### config.mk
export PLATFORM = ihp-sg13g2
export DESIGN_NAME = dma_timing_ctrl
export DESIGN_NICKNAME = d
export VERILOG_FILES = /design/src/rtl/dma_pkg.sv /design/src/rtl/dma_prio_arbiter.sv /design/src/rtl/dma_timing_ctrl.sv
export SDC_FILE = /design/constraint.sdc
export NUM_CORES = 1
export LEC_CHECK = 0
export ABC_CLOCK_PERIOD_IN_PS = 2000
export BUFFER_PORTS_ARGS = -buffer_cell sg13g2_buf_2
export CAP_MARGIN = 30
export CORE_ASPECT_RATIO = 0.7
export CORE_UTILIZATION = 55
export DETAILED_ROUTE_END_ITERATION = 10
export PLACE_DENSITY_LB_ADDON = 0.05
export SKIP_CTS_REPAIR_TIMING = 1
export SLEW_MARGIN = 15
export SYNTH_ARGS = -nofsm -noshare
export SYNTH_HDL_FRONTEND = slang
export SYNTH_SLANG_ARGS = --single-unit
### constraint.sdc
create_clock -name clk -period 2 [get_ports clk]
set_clock_uncertainty 0.15 [all_clocks]
set_input_delay 0.3 -clock clk [delete_from_list [all_inputs] [get_ports clk]]
set_output_delay 0.3 -clock clk [all_outputs]
set_load 0.01 [all_outputs]
### src/rtl/dma_pkg.sv
// Shared types and constants for the DMA timing/control engine.
package dma_pkg;

  typedef enum logic [2:0] {
    ST_IDLE,
    ST_HREQ,
    ST_S1,
    ST_S2,
    ST_S3,
    ST_S4
  } dma_state_t;

  // ch_dir encoding
  localparam logic DIR_IO_TO_MEM = 1'b1;  // IOR + MEMW
  localparam logic DIR_MEM_TO_IO = 1'b0;  // MEMR + IOW

  localparam int unsigned DEF_NUM_CH   = 4;
  localparam int unsigned DEF_CNT_W    = 16;
  localparam int unsigned DEF_WAIT_MAX = 15;
  localparam int unsigned DEF_ROTATE   = 0;

  // States in which the bus is held and loss of HLDA is an error.
  function automatic logic in_bus_cycle(input dma_state_t s);
    return (s == ST_S1) || (s == ST_S2) || (s == ST_S3);
  endfunction

endpackage

### src/rtl/dma_prio_arbiter.sv
// NUM_CH-wide priority encoder: fixed (lowest index wins) or rotating
// (search begins at channel 'start' and wraps).
module dma_prio_arbiter
  import dma_pkg::*;
#(
  parameter int unsigned NUM_CH = DEF_NUM_CH,
  parameter int unsigned ROTATE = DEF_ROTATE
) (
  input  logic [NUM_CH-1:0]         req,
  input  logic [$clog2(NUM_CH)-1:0] start,
  output logic                      grant_vld,
  output logic [$clog2(NUM_CH)-1:0] grant_idx
);

  localparam int unsigned IDX_W = $clog2(NUM_CH);

  // First requesting channel in search order starting from the base index.
  always_comb begin : arb
    int unsigned j;
    logic [IDX_W-1:0] idx;
    grant_vld = 1'b0;
    grant_idx = '0;
    j         = 0;
    idx       = '0;
    for (int unsigned i = 0; i < NUM_CH; i++) begin
      j = (ROTATE != 0) ? (i + 32'(start)) : i;
      if (j >= NUM_CH) j = j - NUM_CH;
      idx = IDX_W'(j);
      if (!grant_vld && req[idx]) begin
        grant_vld = 1'b1;
        grant_idx = idx;
      end
    end
  end

endmodule

### src/rtl/dma_timing_ctrl.sv
// Multi-channel DMA timing and control: arbitration, HRQ/HLDA handshake,
// S1-S4 transfer sequencing with wait states, per-channel transfer counters.
module dma_timing_ctrl
  import dma_pkg::*;
#(
  parameter int unsigned NUM_CH   = DEF_NUM_CH,
  parameter int unsigned CNT_W    = DEF_CNT_W,
  parameter int unsigned WAIT_MAX = DEF_WAIT_MAX,
  parameter int unsigned ROTATE   = DEF_ROTATE
) (
  input  logic                      clk,
  input  logic                      reset,
  input  logic                      cs,
  input  logic                      cnt_wr,
  input  logic [$clog2(NUM_CH)-1:0] cnt_sel,
  input  logic [CNT_W-1:0]          cnt_data,
  input  logic [NUM_CH-1:0]         dreq,
  input  logic [NUM_CH-1:0]         ch_mask,
  input  logic [NUM_CH-1:0]         ch_dir,
  input  logic [NUM_CH-1:0]         ch_block,
  input  logic                      hlda,
  input  logic                      ready,
  output logic                      hrq,
  output logic                      aen,
  output logic [NUM_CH-1:0]         dack,
  output logic                      ior_n,
  output logic                      iow_n,
  output logic                      memr_n,
  output logic                      memw_n,
  output logic                      addr_inc,
  output logic [$clog2(NUM_CH)-1:0] cur_ch,
  output logic                      eop,
  output logic [NUM_CH-1:0]         tc_status,
  output logic                      err
);

  localparam int unsigned IDX_W  = $clog2(NUM_CH);
  localparam int unsigned WAIT_W = (WAIT_MAX < 1) ? 1 : $clog2(WAIT_MAX + 1);
  localparam logic [WAIT_W-1:0] WAIT_LIM = WAIT_W'(WAIT_MAX);

  dma_state_t        state, state_nxt;
  logic [IDX_W-1:0]  ch_nxt;
  logic              err_nxt;
  logic [WAIT_W-1:0] wait_cnt;
  logic [IDX_W-1:0]  ptr;
  logic [NUM_CH-1:0] eligible;
  logic [NUM_CH-1:0] cnt_zero;
  logic              grant_vld;
  logic [IDX_W-1:0]  grant_idx;
  logic              cnt_ld;
  logic              owns_nxt;
  logic              rd_phase;
  logic              wr_phase;
  logic              dir_nxt;

  assign eligible = dreq & ~ch_mask & ~tc_status;
  assign cnt_ld   = cnt_wr && !cs && !((state != ST_IDLE) && (cnt_sel == cur_ch));

  dma_prio_arbiter #(
    .NUM_CH (NUM_CH),
    .ROTATE (ROTATE)
  ) u_arb (
    .req       (eligible),
    .start     (ptr),
    .grant_vld (grant_vld),
    .grant_idx (grant_idx)
  );

  // Next-state selection; HLDA loss during S1-S3 overrides every other path.
  always_comb begin
    state_nxt = state;
    ch_nxt    = cur_ch;
    err_nxt   = 1'b0;
    case (state)
      ST_IDLE: begin
        if (grant_vld) begin
          state_nxt = ST_HREQ;
          ch_nxt    = grant_idx;
        end
      end
      ST_HREQ: if (hlda) state_nxt = ST_S1;
      ST_S1:   state_nxt = ST_S2;
      ST_S2:   state_nxt = ST_S3;
      ST_S3: begin
        if (ready) begin
          state_nxt = ST_S4;
        end else if (wait_cnt == WAIT_LIM) begin
          state_nxt = ST_IDLE;
          err_nxt   = 1'b1;
        end
      end
      ST_S4: begin
        if (!cnt_zero[cur_ch] && ch_block[cur_ch] && eligible[cur_ch])
          state_nxt = ST_S1;
        else
          state_nxt = ST_IDLE;
      end
      default: state_nxt = ST_IDLE;
    endcase
    if (in_bus_cycle(state) && !hlda) begin
      state_nxt = ST_IDLE;
      err_nxt   = 1'b1;
    end
  end

  assign owns_nxt = (state_nxt == ST_S1) || (state_nxt == ST_S2) ||
                    (state_nxt == ST_S3) || (state_nxt == ST_S4);
  assign rd_phase = (state_nxt == ST_S2) || (state_nxt == ST_S3);
  assign wr_phase = (state_nxt == ST_S3);
  assign dir_nxt  = ch_dir[ch_nxt];

  // State register with outputs decoded from the state being entered.
  always_ff @(posedge clk) begin
    if (reset) begin
      state    <= ST_IDLE;
      cur_ch   <= '0;
      hrq      <= 1'b0;
      aen      <= 1'b0;
      dack     <= '0;
      ior_n    <= 1'b1;
      iow_n    <= 1'b1;
      memr_n   <= 1'b1;
      memw_n   <= 1'b1;
      addr_inc <= 1'b0;
      eop      <= 1'b0;
      err      <= 1'b0;
      wait_cnt <= '0;
      ptr      <= '0;
    end else begin
      state    <= state_nxt;
      cur_ch   <= ch_nxt;
      hrq      <= (state_nxt != ST_IDLE);
      aen      <= owns_nxt;
      dack     <= owns_nxt ? (NUM_CH'(1) << ch_nxt) : '0;
      ior_n    <= !(rd_phase && (dir_nxt == DIR_IO_TO_MEM));
      memr_n   <= !(rd_phase && (dir_nxt == DIR_MEM_TO_IO));
      memw_n   <= !(wr_phase && (dir_nxt == DIR_IO_TO_MEM));
      iow_n    <= !(wr_phase && (dir_nxt == DIR_MEM_TO_IO));
      addr_inc <= (state_nxt == ST_S4);
      eop      <= (state_nxt == ST_S4) && cnt_zero[cur_ch];
      err      <= err_nxt;
      wait_cnt <= (state == ST_S3 && !ready && wait_cnt != WAIT_LIM) ? wait_cnt + 1'b1 : '0;
      // ptr holds the next search start, so reset value 0 gives ch0 first
      if (state != ST_S4 && state_nxt == ST_S4)
        ptr <= (cur_ch == IDX_W'(NUM_CH - 1)) ? '0 : cur_ch + 1'b1;
    end
  end

  for (genvar g = 0; g < NUM_CH; g++) begin : g_ch
    localparam logic [IDX_W-1:0] CH = IDX_W'(g);
    logic [CNT_W-1:0] cnt_q;
    logic             tc_q;

    // Per-channel counter: host load, decrement in S4, sticky TC at zero.
    always_ff @(posedge clk) begin
      if (reset) begin
        cnt_q <= '0;
        tc_q  <= 1'b0;
      end else if (cnt_ld && cnt_sel == CH) begin
        cnt_q <= cnt_data;
        tc_q  <= 1'b0;
      end else if (state == ST_S4 && cur_ch == CH) begin
        if (cnt_q == '0) tc_q  <= 1'b1;
        else             cnt_q <= cnt_q - 1'b1;
      end
    end

    assign cnt_zero[g]  = (cnt_q == '0);
    assign tc_status[g] = tc_q;
  end

endmodule

### ihp-sg13g2_excerpts/config.mk
# Excerpt of ihp-sg13g2/config.mk
# The design's config.mk overrides what is set with ?=.
export DONT_USE_CELLS += \
sg13g2_lgcp_1 \
sg13g2_sighold \
sg13g2_slgcp_1 \
sg13g2_dfrbp_2
export CORE_MARGIN ?= 17.5
export PLACE_DENSITY ?= 0.65
export MIN_ROUTING_LAYER    ?= Metal2
export MAX_ROUTING_LAYER    ?= Metal5
### ihp-sg13g2_excerpts/tech.lef
# Excerpt of ihp-sg13g2/lef/sg13g2_tech.lef
LAYER Metal1
  TYPE ROUTING ;
  DIRECTION HORIZONTAL ;
  PITCH 0.42 ;
  WIDTH 0.16 ;
END Metal1
LAYER Metal2
  TYPE ROUTING ;
  DIRECTION VERTICAL ;
  PITCH 0.48 ;
  WIDTH 0.20 ;
END Metal2
LAYER Metal3
  TYPE ROUTING ;
  DIRECTION HORIZONTAL ;
  PITCH 0.42 ;
  WIDTH 0.20 ;
END Metal3
LAYER Metal4
  TYPE ROUTING ;
  DIRECTION VERTICAL ;
  PITCH 0.48 ;
  WIDTH 0.20 ;
END Metal4
LAYER Metal5
  TYPE ROUTING ;
  DIRECTION HORIZONTAL ;
  PITCH 0.42 ;
  WIDTH 0.20 ;
END Metal5
# Excerpt of ihp-sg13g2/lef/sg13g2_stdcell.lef
SITE CoreSite
  CLASS CORE ;
  SIZE 0.48 BY 3.78 ;
END CoreSite
### ihp-sg13g2_excerpts/setRC.tcl
# Excerpt of ihp-sg13g2/setRC.tcl
# kohm/um and pF/um, for estimates until the routed wires are extracted.
set_layer_rc -layer Metal2 -resistance 2.53519E-03 -capacitance 1.69121E-04
set_layer_rc -layer Metal3 -resistance 1.54329E-03 -capacitance 1.82832E-04
set_layer_rc -layer Metal4 -resistance 6.31424E-04 -capacitance 1.66454E-04
set_layer_rc -layer Metal5 -resistance 6.84051E-04 -capacitance 8.57431E-05
set_wire_rc -signal -resistance 2.07259E-03 -capacitance 1.73072E-04
set_wire_rc -clock -resistance 2.48603E-03 -capacitance 1.44812E-04
### ihp-sg13g2_excerpts/cells.lib
/* An excerpt, not the whole library; the values are those that the flow read. Cells: for some kinds
   of gate, the type with the most instances after synthesis of run 1. It also covers part of the
   worst setup path after layout of run 1. Some of that path's arcs have their delay table, in full.
   Everything else is left out. */
/* ihp-sg13g2/lib/sg13g2_stdcell_typ_1p20V_25C.lib */
library (sg13g2_stdcell_typ_1p20V_25C) {
  delay_model : table_lookup;
  capacitive_load_unit (1,pf);
  leakage_power_unit : "1pW";
  time_unit : "1ns";
  voltage_unit : "1V";
  nom_temperature : 25;
  nom_voltage : 1.2;
  operating_conditions (sg13g2_stdcell_typ_1p20V_25C) {
    process : 1;
    temperature : 25;
    voltage : 1.2;
  }
  lu_table_template (TIMING_DELAY_7x7ds1) {
    variable_1 : input_net_transition;
    variable_2 : total_output_net_capacitance;
  }
  cell (sg13g2_a21oi_1) {
    area : 9.072;
    cell_leakage_power : 114.477;
    pin (Y) {
      direction : "output";
      function : "!((A1*A2)+B1)";
    }
    pin (A1) {
      direction : "input";
      capacitance : 0.00301392;
      rise_capacitance : 0.00298592;
      fall_capacitance : 0.00304192;
    }
    pin (A2) {
      direction : "input";
      capacitance : 0.00304949;
      rise_capacitance : 0.00309582;
      fall_capacitance : 0.00300316;
    }
    pin (B1) {
      direction : "input";
      capacitance : 0.00287829;
      rise_capacitance : 0.0029488;
      fall_capacitance : 0.00280779;
    }
  }
  cell (sg13g2_and4_1) {
    area : 14.5152;
    pin (X) {
      direction : "output";
      function : "(A*B*C*D)";
      timing () {
        related_pin : "C";
        timing_sense : positive_unate;
        timing_type : combinational;
        cell_rise (TIMING_DELAY_7x7ds1) {
          index_1 ("0.0186, 0.0966, 0.174, 0.3294, 0.6408, 1.263, 2.5074");
          index_2 ("0.001, 0.0234, 0.039, 0.0648, 0.108, 0.18, 0.3");
          values ( \
            "0.135677, 0.218892, 0.264012, 0.336482, 0.456441, 0.65585, 0.988265", \
            "0.163985, 0.247489, 0.292928, 0.36531, 0.48539, 0.684994, 1.01794", \
            "0.185561, 0.270213, 0.315775, 0.388469, 0.508559, 0.708161, 1.04128", \
            "0.219531, 0.307341, 0.353256, 0.42628, 0.546785, 0.74646, 1.07889", \
            "0.270197, 0.363509, 0.410133, 0.483019, 0.603446, 0.803371, 1.13614", \
            "0.337828, 0.445484, 0.495133, 0.56716, 0.688023, 0.887675, 1.21953", \
            "0.431613, 0.562597, 0.6174, 0.694354, 0.817206, 1.01706, 1.35046" \
          );
        }
      }
    }
    pin (A) {
      direction : "input";
      capacitance : 0.00236977;
      rise_capacitance : 0.0023564;
      fall_capacitance : 0.00238314;
    }
    pin (B) {
      direction : "input";
      capacitance : 0.00249579;
      rise_capacitance : 0.00253026;
      fall_capacitance : 0.00246131;
    }
    pin (C) {
      direction : "input";
      capacitance : 0.00249119;
      rise_capacitance : 0.00253497;
      fall_capacitance : 0.00244741;
    }
    pin (D) {
      direction : "input";
      capacitance : 0.00249915;
      rise_capacitance : 0.00255237;
      fall_capacitance : 0.00244592;
    }
  }
  cell (sg13g2_dfrbpq_1) {
    area : 48.9888;
    cell_leakage_power : 510.516;
    pin (Q) {
      direction : "output";
      function : "IQ";
      timing () {
        related_pin : "CLK";
        timing_sense : non_unate;
        timing_type : rising_edge;
        cell_fall (TIMING_DELAY_7x7ds1) {
          index_1 ("0.0186, 0.0966, 0.174, 0.3294, 0.6408, 1.263, 2.5074");
          index_2 ("0.001, 0.0234, 0.039, 0.0648, 0.108, 0.18, 0.3");
          values ( \
            "0.154285, 0.209118, 0.243731, 0.300859, 0.396453, 0.555453, 0.820278", \
            "0.191894, 0.246853, 0.281603, 0.338701, 0.434144, 0.593605, 0.857955", \
            "0.217177, 0.272107, 0.306819, 0.363899, 0.459339, 0.618299, 0.883161", \
            "0.253708, 0.308658, 0.343414, 0.400468, 0.495945, 0.654813, 0.919667", \
            "0.304544, 0.359502, 0.394272, 0.451322, 0.546755, 0.705678, 0.97054", \
            "0.373717, 0.428682, 0.463415, 0.520528, 0.615938, 0.774976, 1.03977", \
            "0.460282, 0.51517, 0.549932, 0.607023, 0.702482, 0.861511, 1.12629" \
          );
        }
      }
    }
    pin (CLK) {
      direction : "input";
      capacitance : 0.00276968;
      rise_capacitance : 0.00296935;
      fall_capacitance : 0.00253673;
    }
    pin (D) {
      direction : "input";
      capacitance : 0.00141962;
      rise_capacitance : 0.00140953;
      fall_capacitance : 0.00142972;
    }
    pin (RESET_B) {
      direction : "input";
      capacitance : 0.00508666;
      rise_capacitance : 0.00509659;
      fall_capacitance : 0.00507838;
    }
    ff (IQ,IQN) {
      clear : "RESET_B'";
      clocked_on : "CLK";
      next_state : "D";
    }
  }
  cell (sg13g2_nand2_1) {
    area : 7.2576;
    cell_leakage_power : 81.2456;
    pin (Y) {
      direction : "output";
      function : "!(A*B)";
    }
    pin (A) {
      direction : "input";
      capacitance : 0.00288593;
      rise_capacitance : 0.00292764;
      fall_capacitance : 0.00284422;
    }
    pin (B) {
      direction : "input";
      capacitance : 0.00297812;
      rise_capacitance : 0.00309603;
      fall_capacitance : 0.0028602;
    }
  }
  cell (sg13g2_nand3_1) {
    area : 9.072;
    pin (Y) {
      direction : "output";
      function : "!(A*B*C)";
      timing () {
        related_pin : "C";
        timing_sense : negative_unate;
        timing_type : combinational;
        cell_rise (TIMING_DELAY_7x7ds1) {
          index_1 ("0.0186, 0.0966, 0.174, 0.3294, 0.6408, 1.263, 2.5074");
          index_2 ("0.001, 0.0234, 0.039, 0.0648, 0.108, 0.18, 0.3");
          values ( \
            "0.0313866, 0.0958941, 0.139441, 0.211636, 0.330721, 0.53022, 0.861751", \
            "0.0617536, 0.139592, 0.184045, 0.255866, 0.375537, 0.575159, 0.906614", \
            "0.0792797, 0.175198, 0.224006, 0.298042, 0.417999, 0.617091, 0.948859", \
            "0.102656, 0.231595, 0.291776, 0.376799, 0.503878, 0.705288, 1.03718", \
            "0.132787, 0.314283, 0.394878, 0.504831, 0.656829, 0.876483, 1.21634", \
            "0.167397, 0.421963, 0.536974, 0.685804, 0.887002, 1.15827, 1.54223", \
            "0.202573, 0.555001, 0.719473, 0.935239, 1.21367, 1.58174, 2.07117" \
          );
        }
      }
    }
    pin (A) {
      direction : "input";
      capacitance : 0.00287977;
      rise_capacitance : 0.00291574;
      fall_capacitance : 0.0028438;
    }
    pin (B) {
      direction : "input";
      capacitance : 0.00300949;
      rise_capacitance : 0.00311491;
      fall_capacitance : 0.00290407;
    }
    pin (C) {
      direction : "input";
      capacitance : 0.00297917;
      rise_capacitance : 0.00310025;
      fall_capacitance : 0.00285809;
    }
  }
  cell (sg13g2_nor2_1) {
    area : 7.2576;
    cell_leakage_power : 82.9235;
    pin (Y) {
      direction : "output";
      function : "!(A+B)";
    }
    pin (A) {
      direction : "input";
      capacitance : 0.00304068;
      rise_capacitance : 0.00301218;
      fall_capacitance : 0.00306918;
    }
    pin (B) {
      direction : "input";
      capacitance : 0.00291906;
      rise_capacitance : 0.00299277;
      fall_capacitance : 0.00284534;
    }
  }
  cell (sg13g2_o21ai_1) {
    area : 9.072;
    cell_leakage_power : 126.64;
    pin (Y) {
      direction : "output";
      function : "!((A1+A2)*B1)";
    }
    pin (A1) {
      direction : "input";
      capacitance : 0.00337155;
      rise_capacitance : 0.00346418;
      fall_capacitance : 0.00327892;
    }
    pin (A2) {
      direction : "input";
      capacitance : 0.0033406;
      rise_capacitance : 0.00352754;
      fall_capacitance : 0.00315366;
    }
    pin (B1) {
      direction : "input";
      capacitance : 0.00320963;
      rise_capacitance : 0.00329962;
      fall_capacitance : 0.00311964;
    }
  }
}
# ---- Cells and area after synthesis of run 1, for the excerpt's cell types
# cell count total_area_um2
set synth_cells_by_type {}
lappend synth_cells_by_type {dfrbpq_1 90 4409.0}
lappend synth_cells_by_type {a21oi_1 77 698.5}
lappend synth_cells_by_type {nor2_1 73 529.8}
lappend synth_cells_by_type {o21ai_1 40 362.9}
lappend synth_cells_by_type {nand2_1 38 275.8}
lappend synth_cells_by_type {nand3_1 25 226.8}
lappend synth_cells_by_type {and4_1 4 58.1}
lappend synth_cells_by_type {{types not in the excerpt (28)} 281 2927.2}
lappend synth_cells_by_type {{all cells} 628 9488.1}

# ---- Worst setup path after layout of run 1, arc by arc
# With extracted wires. A load is pins plus wire; the timer also models wire resistance, so a delay can differ from the table's value at that load.
dict set report layout_path_start {
  path_kind {flip-flop to flip-flop}
  launch_clock_arrival_ns 0.2967
}
# cell pins edges wire_delay_in_ns input_slew_ns fanout output_load_pF arc_delay_ns
set layout_arcs {}
lappend layout_arcs {dfrbpq_1 {CLK to Q} {rise to fall} 0.0000 0.0289 7 0.0295 0.2275}
lappend layout_arcs {nor4_1 {A to Y} {fall to rise} 0.0003 0.0959 4 0.0215 0.3853}
lappend layout_arcs {and3_1 {B to X} {rise to rise} 0.0002 0.4021 6 0.0319 0.3044}
lappend layout_arcs {a21oi_2 {A1 to Y} {rise to fall} 0.0003 0.1430 6 0.0340 0.1628}
lappend layout_arcs {nand3_1 {C to Y} {fall to rise} 0.0002 0.1336 2 0.0074 0.0947}
lappend layout_arcs {and4_1 {C to X} {rise to rise} 0.0001 0.0686 6 0.0424 0.2916}
lappend layout_arcs {nor4_1 {B to Y} {rise to fall} 0.0011 0.1864 1 0.0052 0.1011}
dict set report layout_path_end {
  t_arrival_ns 1.8664
  required_time_ns 2.0014
  slack_ns 0.1351
}

==> flow_metrics.env, run 1 <==
export IMPL_via_per_inst=6.28
export IMPL_final_area_um2=11400
export IMPL_critPathLaunchType="register"
export IMPL_syn_inst=628
export IMPL_setup_viol=0
export IMPL_grt_pass1_wl_mm=32.1
export IMPL_die_y_um=145
export IMPL_cpMaxStageDelayCell="nor4_1"
export IMPL_cts_buffers=17
export IMPL_grt_max_degree=17
export IMPL_grt_ovfl_total=0
export IMPL_ioPinCount=59
export IMPL_io_buffer_count=58
export IMPL_nNetsFinal=832
export IMPL_area_growth_pct=20.4
export IMPL_hpwl_mm=16.2
export IMPL_status="finished with violations"
export IMPL_cp_buffers_inverters=0
export IMPL_cpMostUsedCell="nor4_1"
export IMPL_cts_max_level=4
export IMPL_violations="fanout limit"
export IMPL_drv_cap=0
export IMPL_path_depth=6
export IMPL_drive_gt1_share_pct=11.3
export IMPL_grt_use_metal2_pct=23.5
export IMPL_cts_tree="done"
export IMPL_critPathTopFamily="simple AND/OR/NAND/NOR gates"
export IMPL_ys_flop_type="dfrbpq_1"
export IMPL_wl_per_cell_um=25.8
export IMPL_cts_reportedPaths_clkPinSlew_ps=30
export IMPL_grtUsageTotal_pct=10.1
export IMPL_fin_crit_ps=1860
export IMPL_grt_util_metal3_pct=16.9
export IMPL_crit_type="register to register"
export IMPL_synth_avg_cell_area_um2=15.1
export IMPL_antenna_found_initial=0
export IMPL_hold_worst_slack_ps=85.3
export IMPL_hold_viol=0
export IMPL_drc=0
export IMPL_ff2ff_path_depth=6
export IMPL_rsz0062_at_grt="false"
export IMPL_yosys_register_bits=90
export IMPL_ant_nets=0
export IMPL_dieArea_um2=27800
export IMPL_clk_latency_ps=300
export IMPL_p_leak_nw=386
export IMPL_worst_ir_drop_vdd_mv=7.75
export IMPL_fanout_violations=1
export IMPL_finalCritPeriodShare_pct=93.2
export IMPL_dr_pass1_iters=4
export IMPL_drtIter0Drc=353
export IMPL_power_density_nw_per_um2=410
export IMPL_gp_congestion=0.507
export IMPL_end_kind="register"
export IMPL_min_path_cells=3
export IMPL_die_x_um=192
export IMPL_tapCellCount=0
export IMPL_coreArea_um2=16600
export IMPL_vias=4996
export IMPL_antennaDiodeCount=0
export IMPL_start_util_pct=57.3
export IMPL_path_cells="nor4_1 > and3_1 > a21oi_2 > nand3_1 > and4_1 > nor4_1"
export IMPL_yosysWarningCount=1
export IMPL_synth_seq_area_share_pct=46.5
export IMPL_critPathMaxFanout=7
export IMPL_netlist_area_um2=9490
export IMPL_fp_row_count=28
export IMPL_placed_area_um2=10600
export IMPL_max_freq_mhz=536
export IMPL_cts_root_buf="buf_8"
export IMPL_min_path_type="input port to register"
export IMPL_slew_headroom_pct=81.3
export IMPL_maxSlewViolCount=0
export IMPL_grt_busiest_layer="Metal2"
export IMPL_cts_sinks=90
export IMPL_worstPathArrival_ps=1870
export IMPL_required_ps=2000
export IMPL_worstMarginPinSlew_ps=470
export IMPL_totalNegativeSetupSlack_ps=0
export IMPL_grt_pass1_vias=4928
export IMPL_grt_util_metal4_pct=0.410
export IMPL_yosysUniqueCellTypes=35
export IMPL_worst_path_largest_cell_delay_ps=390
export IMPL_totalWireLength_mm=20.5
export IMPL_layout_common_cells="90 x dfrbpq_1, 90 x tiehi, 77 x a21oi_1"
export IMPL_cts_buffer_depth=2
-- synth_stat cells, types with 16 or more instances --
| library cell | n | area share, % |
|---|---|---|
| nor4_1 | 16 | 1.8 |
| and2_1 | 20 | 1.9 |
| nor3_1 | 30 | 2.9 |
| o21ai_1 | 40 | 3.8 |
| nand3_1 | 25 | 2.4 |
| inv_1 | 23 | 1.3 |
| dfrbpq_1 | 90 | 46 |
| buf_1 | 36 | 2.8 |
| nor2_1 | 73 | 5.6 |
| a21oi_1 | 77 | 7.4 |
| nand2b_1 | 16 | 1.5 |
| nand2_1 | 38 | 2.9 |
| a22oi_1 | 33 | 3.8 |
-- worst min-delay path: stages --
cell and delay, ps:
buf_2 100, nand2_1 50, a21oi_1 50
-- cell type report --
cell class	instances	area (um2)
clock buffer	17	749
clock inverter	6	32.7
fill	800	5140
inverter	23	125
multi-input combinational	467	4580
sequential	90	4410
tie	90	653
timing repair buffer	103	875
-- power by group --
part | internal [W] | switching, W | total (W)
clock | 0.00121 | 0.000555 | 0.00176
sequential | 0.00249 | 0.0000288 | 0.00252
combinational | 0.000147 | 0.000251 | 0.000398
total | 0.00384 | 0.000835 | 0.00468
-- final timing paths --
check,startpoint,end,slack (ps)
worst max-delay path,g_ch[0].cnt_q[0],dack[1],140
worst min-delay path,cnt_data[8],g_ch[2].cnt_q[8],90
worst max register to register,g_ch[0].cnt_q[0],dack[1],140
worst min register to register,g_ch[0].cnt_q[10],g_ch[0].cnt_q[10],140
-- per-layer routing --
metal | up-vias | wire length, um | share of wire [%]
Metal5 | - | 5 | 0.024
Metal4 | 4 | 970 | 4.7
Metal3 | 182 | 9460 | 46
Metal2 | 2258 | 10100 | 49
Metal1 | 2552 | - | -
-- sequential cells by signal (all words and copies together), names as in the netlist, 2 cells and up --
signal and count:
g_ch.cnt_q 64, state 3, g_ch.tc_q 4, dack 4, wait_cnt 4, cur_ch 2
-- through the flow --
| stage | cells | utilization, % | setup WS [ps] | power, W |
|---|---|---|---|---|
| after floorplan | 717 | - | 405 | 0.00280 |
| after CTS | 795 | 68.8 | 144 | 0.00469 |
| after global routing | 796 | 69.0 | 81.4 | 0.00483 |
| after detailed placement | 772 | 64.1 | 156 | 0.00293 |
| after global placement | 772 | 64.1 | 258 | 0.00292 |
| final | 796 | 69.0 | 135 | 0.00468 |
-- cells by family after synthesis --
family	share of synthesized area, %
buf+inv	5.34
mux	2.51
other cells	0.0765
flops	46.5
compound gates	18.1
simple gates	27.0
xor+xnor	0.459
Note: power is estimated with default switching activity, not from simulation.
==> run 2, diff against run 1 <==
ABC_AREA = 1   (was unset)
==> flow_metrics.env, run 2 <==
export IMPL_status="finished with violations"
export IMPL_violations="fanout limit, setup timing"
export IMPL_setup_viol=46
export IMPL_synth_mux_area_share_pct=0
export IMPL_finalCritPeriodShare_pct=108
export IMPL_worst_ir_drop_vdd_mv=7.18
export IMPL_path_cells="nor2_2 > nand4_1 > nor3_2 > nand4_1 > nor3_2 > nand4_1 > inv_2 > nand2_2 > nand2_2 > inv_4 > nor2_2 > buf_8 > buf_1 > nand2_1 > a21oi_1"
export IMPL_critPathLaunchType="register"
export IMPL_end_kind="register"
export IMPL_synth_compound_area_share_pct=19.4
export IMPL_setup_ws_ps=-156
export IMPL_synth_common_cells="90 x dfrbpq_1, 86 x inv_1, 83 x a21oi_1, 65 x nand2_1, 60 x a22oi_1"
export IMPL_fp_row_count=28
export IMPL_io_buffer_count=58
export IMPL_maxSlewViolCount=0
export IMPL_hold_viol=0
export IMPL_placed_area_um2=10900
export IMPL_synthSimpleGateAreaFrac_pct=20.4
export IMPL_ioPinCount=59
export IMPL_grt_pass1_vias=4968
export IMPL_area_growth_pct=32.1
export IMPL_yosysWarningCount=1
export IMPL_cpMaxStageDelayCell="nand4_1"
export IMPL_synthXorXnorAreaFrac_pct=4.80
export IMPL_worstMarginPinSlew_ps=281
export IMPL_worstPathArrival_ps=2170
export IMPL_cts_tree="done"
export IMPL_pwr_share_comb_pct=12.0
export IMPL_grt_ovfl_total=0
export IMPL_clk_latency_ps=300
export IMPL_ys_flop_type="dfrbpq_1"
export IMPL_synth_area_leaders="dfrbpq_1 47%, a21oi_1 8.0%, a22oi_1 6.9%"
export IMPL_vias=5149
export IMPL_synth_seq_area_share_pct=47.0
export IMPL_drtIter0Drc=269
export IMPL_crit_type="register to register"
export IMPL_cts_buffer_depth=2
export IMPL_p_seq_share_pct=51.2
export IMPL_fanout_violations=1
export IMPL_syn_inst=640
export IMPL_final_area_um2=12400
export IMPL_drc=0
export IMPL_slew_headroom_pct=88.8
export IMPL_p_leak_nw=334
export IMPL_totalNegativeSetupSlack_ps=-3280
export IMPL_fin_crit_ps=2160
export IMPL_worst_path_largest_cell_delay_ps=250
export IMPL_regMostFlops="g_ch.cnt_q"
export IMPL_hpwl_mm=16.0
export IMPL_grt_pass1_wl_mm=31.2
export IMPL_power_w=0.00497
export IMPL_p_switching_w=0.000970
export IMPL_start_util_pct=57.0
export IMPL_cpMostUsedCell="nand4_1"
export IMPL_synth_avg_cell_area_um2=14.6
export IMPL_layout_common_cells="90 x tiehi, 88 x inv_1, 82 x dfrbpq_1"
export IMPL_drive_gt1_share_pct=23.3
export IMPL_antenna_found_initial=0
export IMPL_rsz0062_at_grt="true"
export IMPL_min_path_type="input port to register"
export IMPL_tapCellCount=0
export IMPL_max_freq_mhz=464
export IMPL_yosysTopAreaCell="dfrbpq_1"
export IMPL_netlist_area_um2=9380
export IMPL_swShare_pct=19.5
export IMPL_wl_per_cell_um=23.6
export IMPL_p_int_w=0.00400
export IMPL_grtUsageTotal_pct=9.78
export IMPL_via_per_inst=5.82
export IMPL_synth_comb_area_leader="simple AND/OR/NAND/NOR gates"
export IMPL_grt_max_degree=17
export IMPL_ant_nets=0
export IMPL_dr_pass1_iters=4
export IMPL_power_density_nw_per_um2=401
export IMPL_largest_register_ffs=64
export IMPL_drv_cap=0
export IMPL_nNetsFinal=914
export IMPL_totalWireLength_mm=20.9
export IMPL_cts_max_level=4
export IMPL_dieArea_um2=27600
export IMPL_cts_reportedPaths_clkPinSlew_ps=30
export IMPL_final_common_cell="tiehi"
export IMPL_yosys_register_bits=90
export IMPL_hold_worst_slack_ps=43.7
export IMPL_yosysUniqueCellTypes=27
export IMPL_synth_most_common_cell="dfrbpq_1"
export IMPL_coreArea_um2=16500
export IMPL_cts_buffers=17
export IMPL_synth_top_area_share_pct=47.0
export IMPL_gp_congestion=0.467
export IMPL_critPathMaxFanout=6
export IMPL_antennaDiodeCount=0
export IMPL_cts_root_buf="buf_8"
export IMPL_utilization_pct=75.3
export IMPL_die_y_um=144
export IMPL_cts_sinks=90
export IMPL_die_x_um=191
export IMPL_clock_power_share_pct=36.8
export IMPL_required_ps=2020
run 2: logic make-up after synthesis:
group	Yosys count
AO/OA/AOI/OAI	182
XOR/XNOR	31
buffers and inverters	118
flip-flops	90
other	1
AND/OR/NAND/NOR	218
run 2: through the flow:
stage,instances,setup WS [ps]
floorplan,729,-54.5
finish,885,-156
detailed placement,833,-65.9
global route,885,-309
global placement,833,19.5
CTS,863,-97.3
run 2: area by class of cell:
cell class	count	area [um2]
flip-flops and latches	90	4420
multi-input cells	431	4400
fillers	757	4070
repair buffers	156	1580
clock buffers	24	800
tie cells	90	653
inverters	88	501
clock inverters	6	32.7
run 2: critical path, delay by kind of cell, from the launching register on:
kind                   cells  cell delay [ps]
flip-flops                 1              190
buffers and inverters      4              320
AO/OA/AOI/OAI              1               70
AND/OR/NAND/NOR           10             1310
run 2: worst paths after layout:
kind	start	to	slack, ps	cells past startpoint
max	g_ch[1].cnt_q[1]	g_ch[1].cnt_q[1]	-160	15
min	reset	err	40	2
max reg2reg	g_ch[1].cnt_q[1]	g_ch[1].cnt_q[1]	-160	15
min reg2reg	wait_cnt[0]	wait_cnt[0]	130	1
run 2: power groups by stage:
stage	logic [W]	clock network, W	registers (W)
3_3_place_gp	0.000518	0	0.00256
6_report	0.000599	0.00183	0.00254
5_1_grt	0.000663	0.00193	0.00255
3_5_place_dp	0.000533	0	0.00257
2_1_floorplan	0.000323	0	0.00256
4_1_cts	0.000536	0.00185	0.00254
run 2: routing by layer:
| layer | global-route usage (%) | wire length, um | vias to the layer above |
|---|---|---|---|
| Metal1 | - | - | 2619 |
| Metal3 | 16.4 | 9380 | 179 |
| Metal5 | 0 | 0 | - |
| Metal2 | 23.3 | 10700 | 2351 |
| Metal4 | 0.0797 | 892 | 0 |
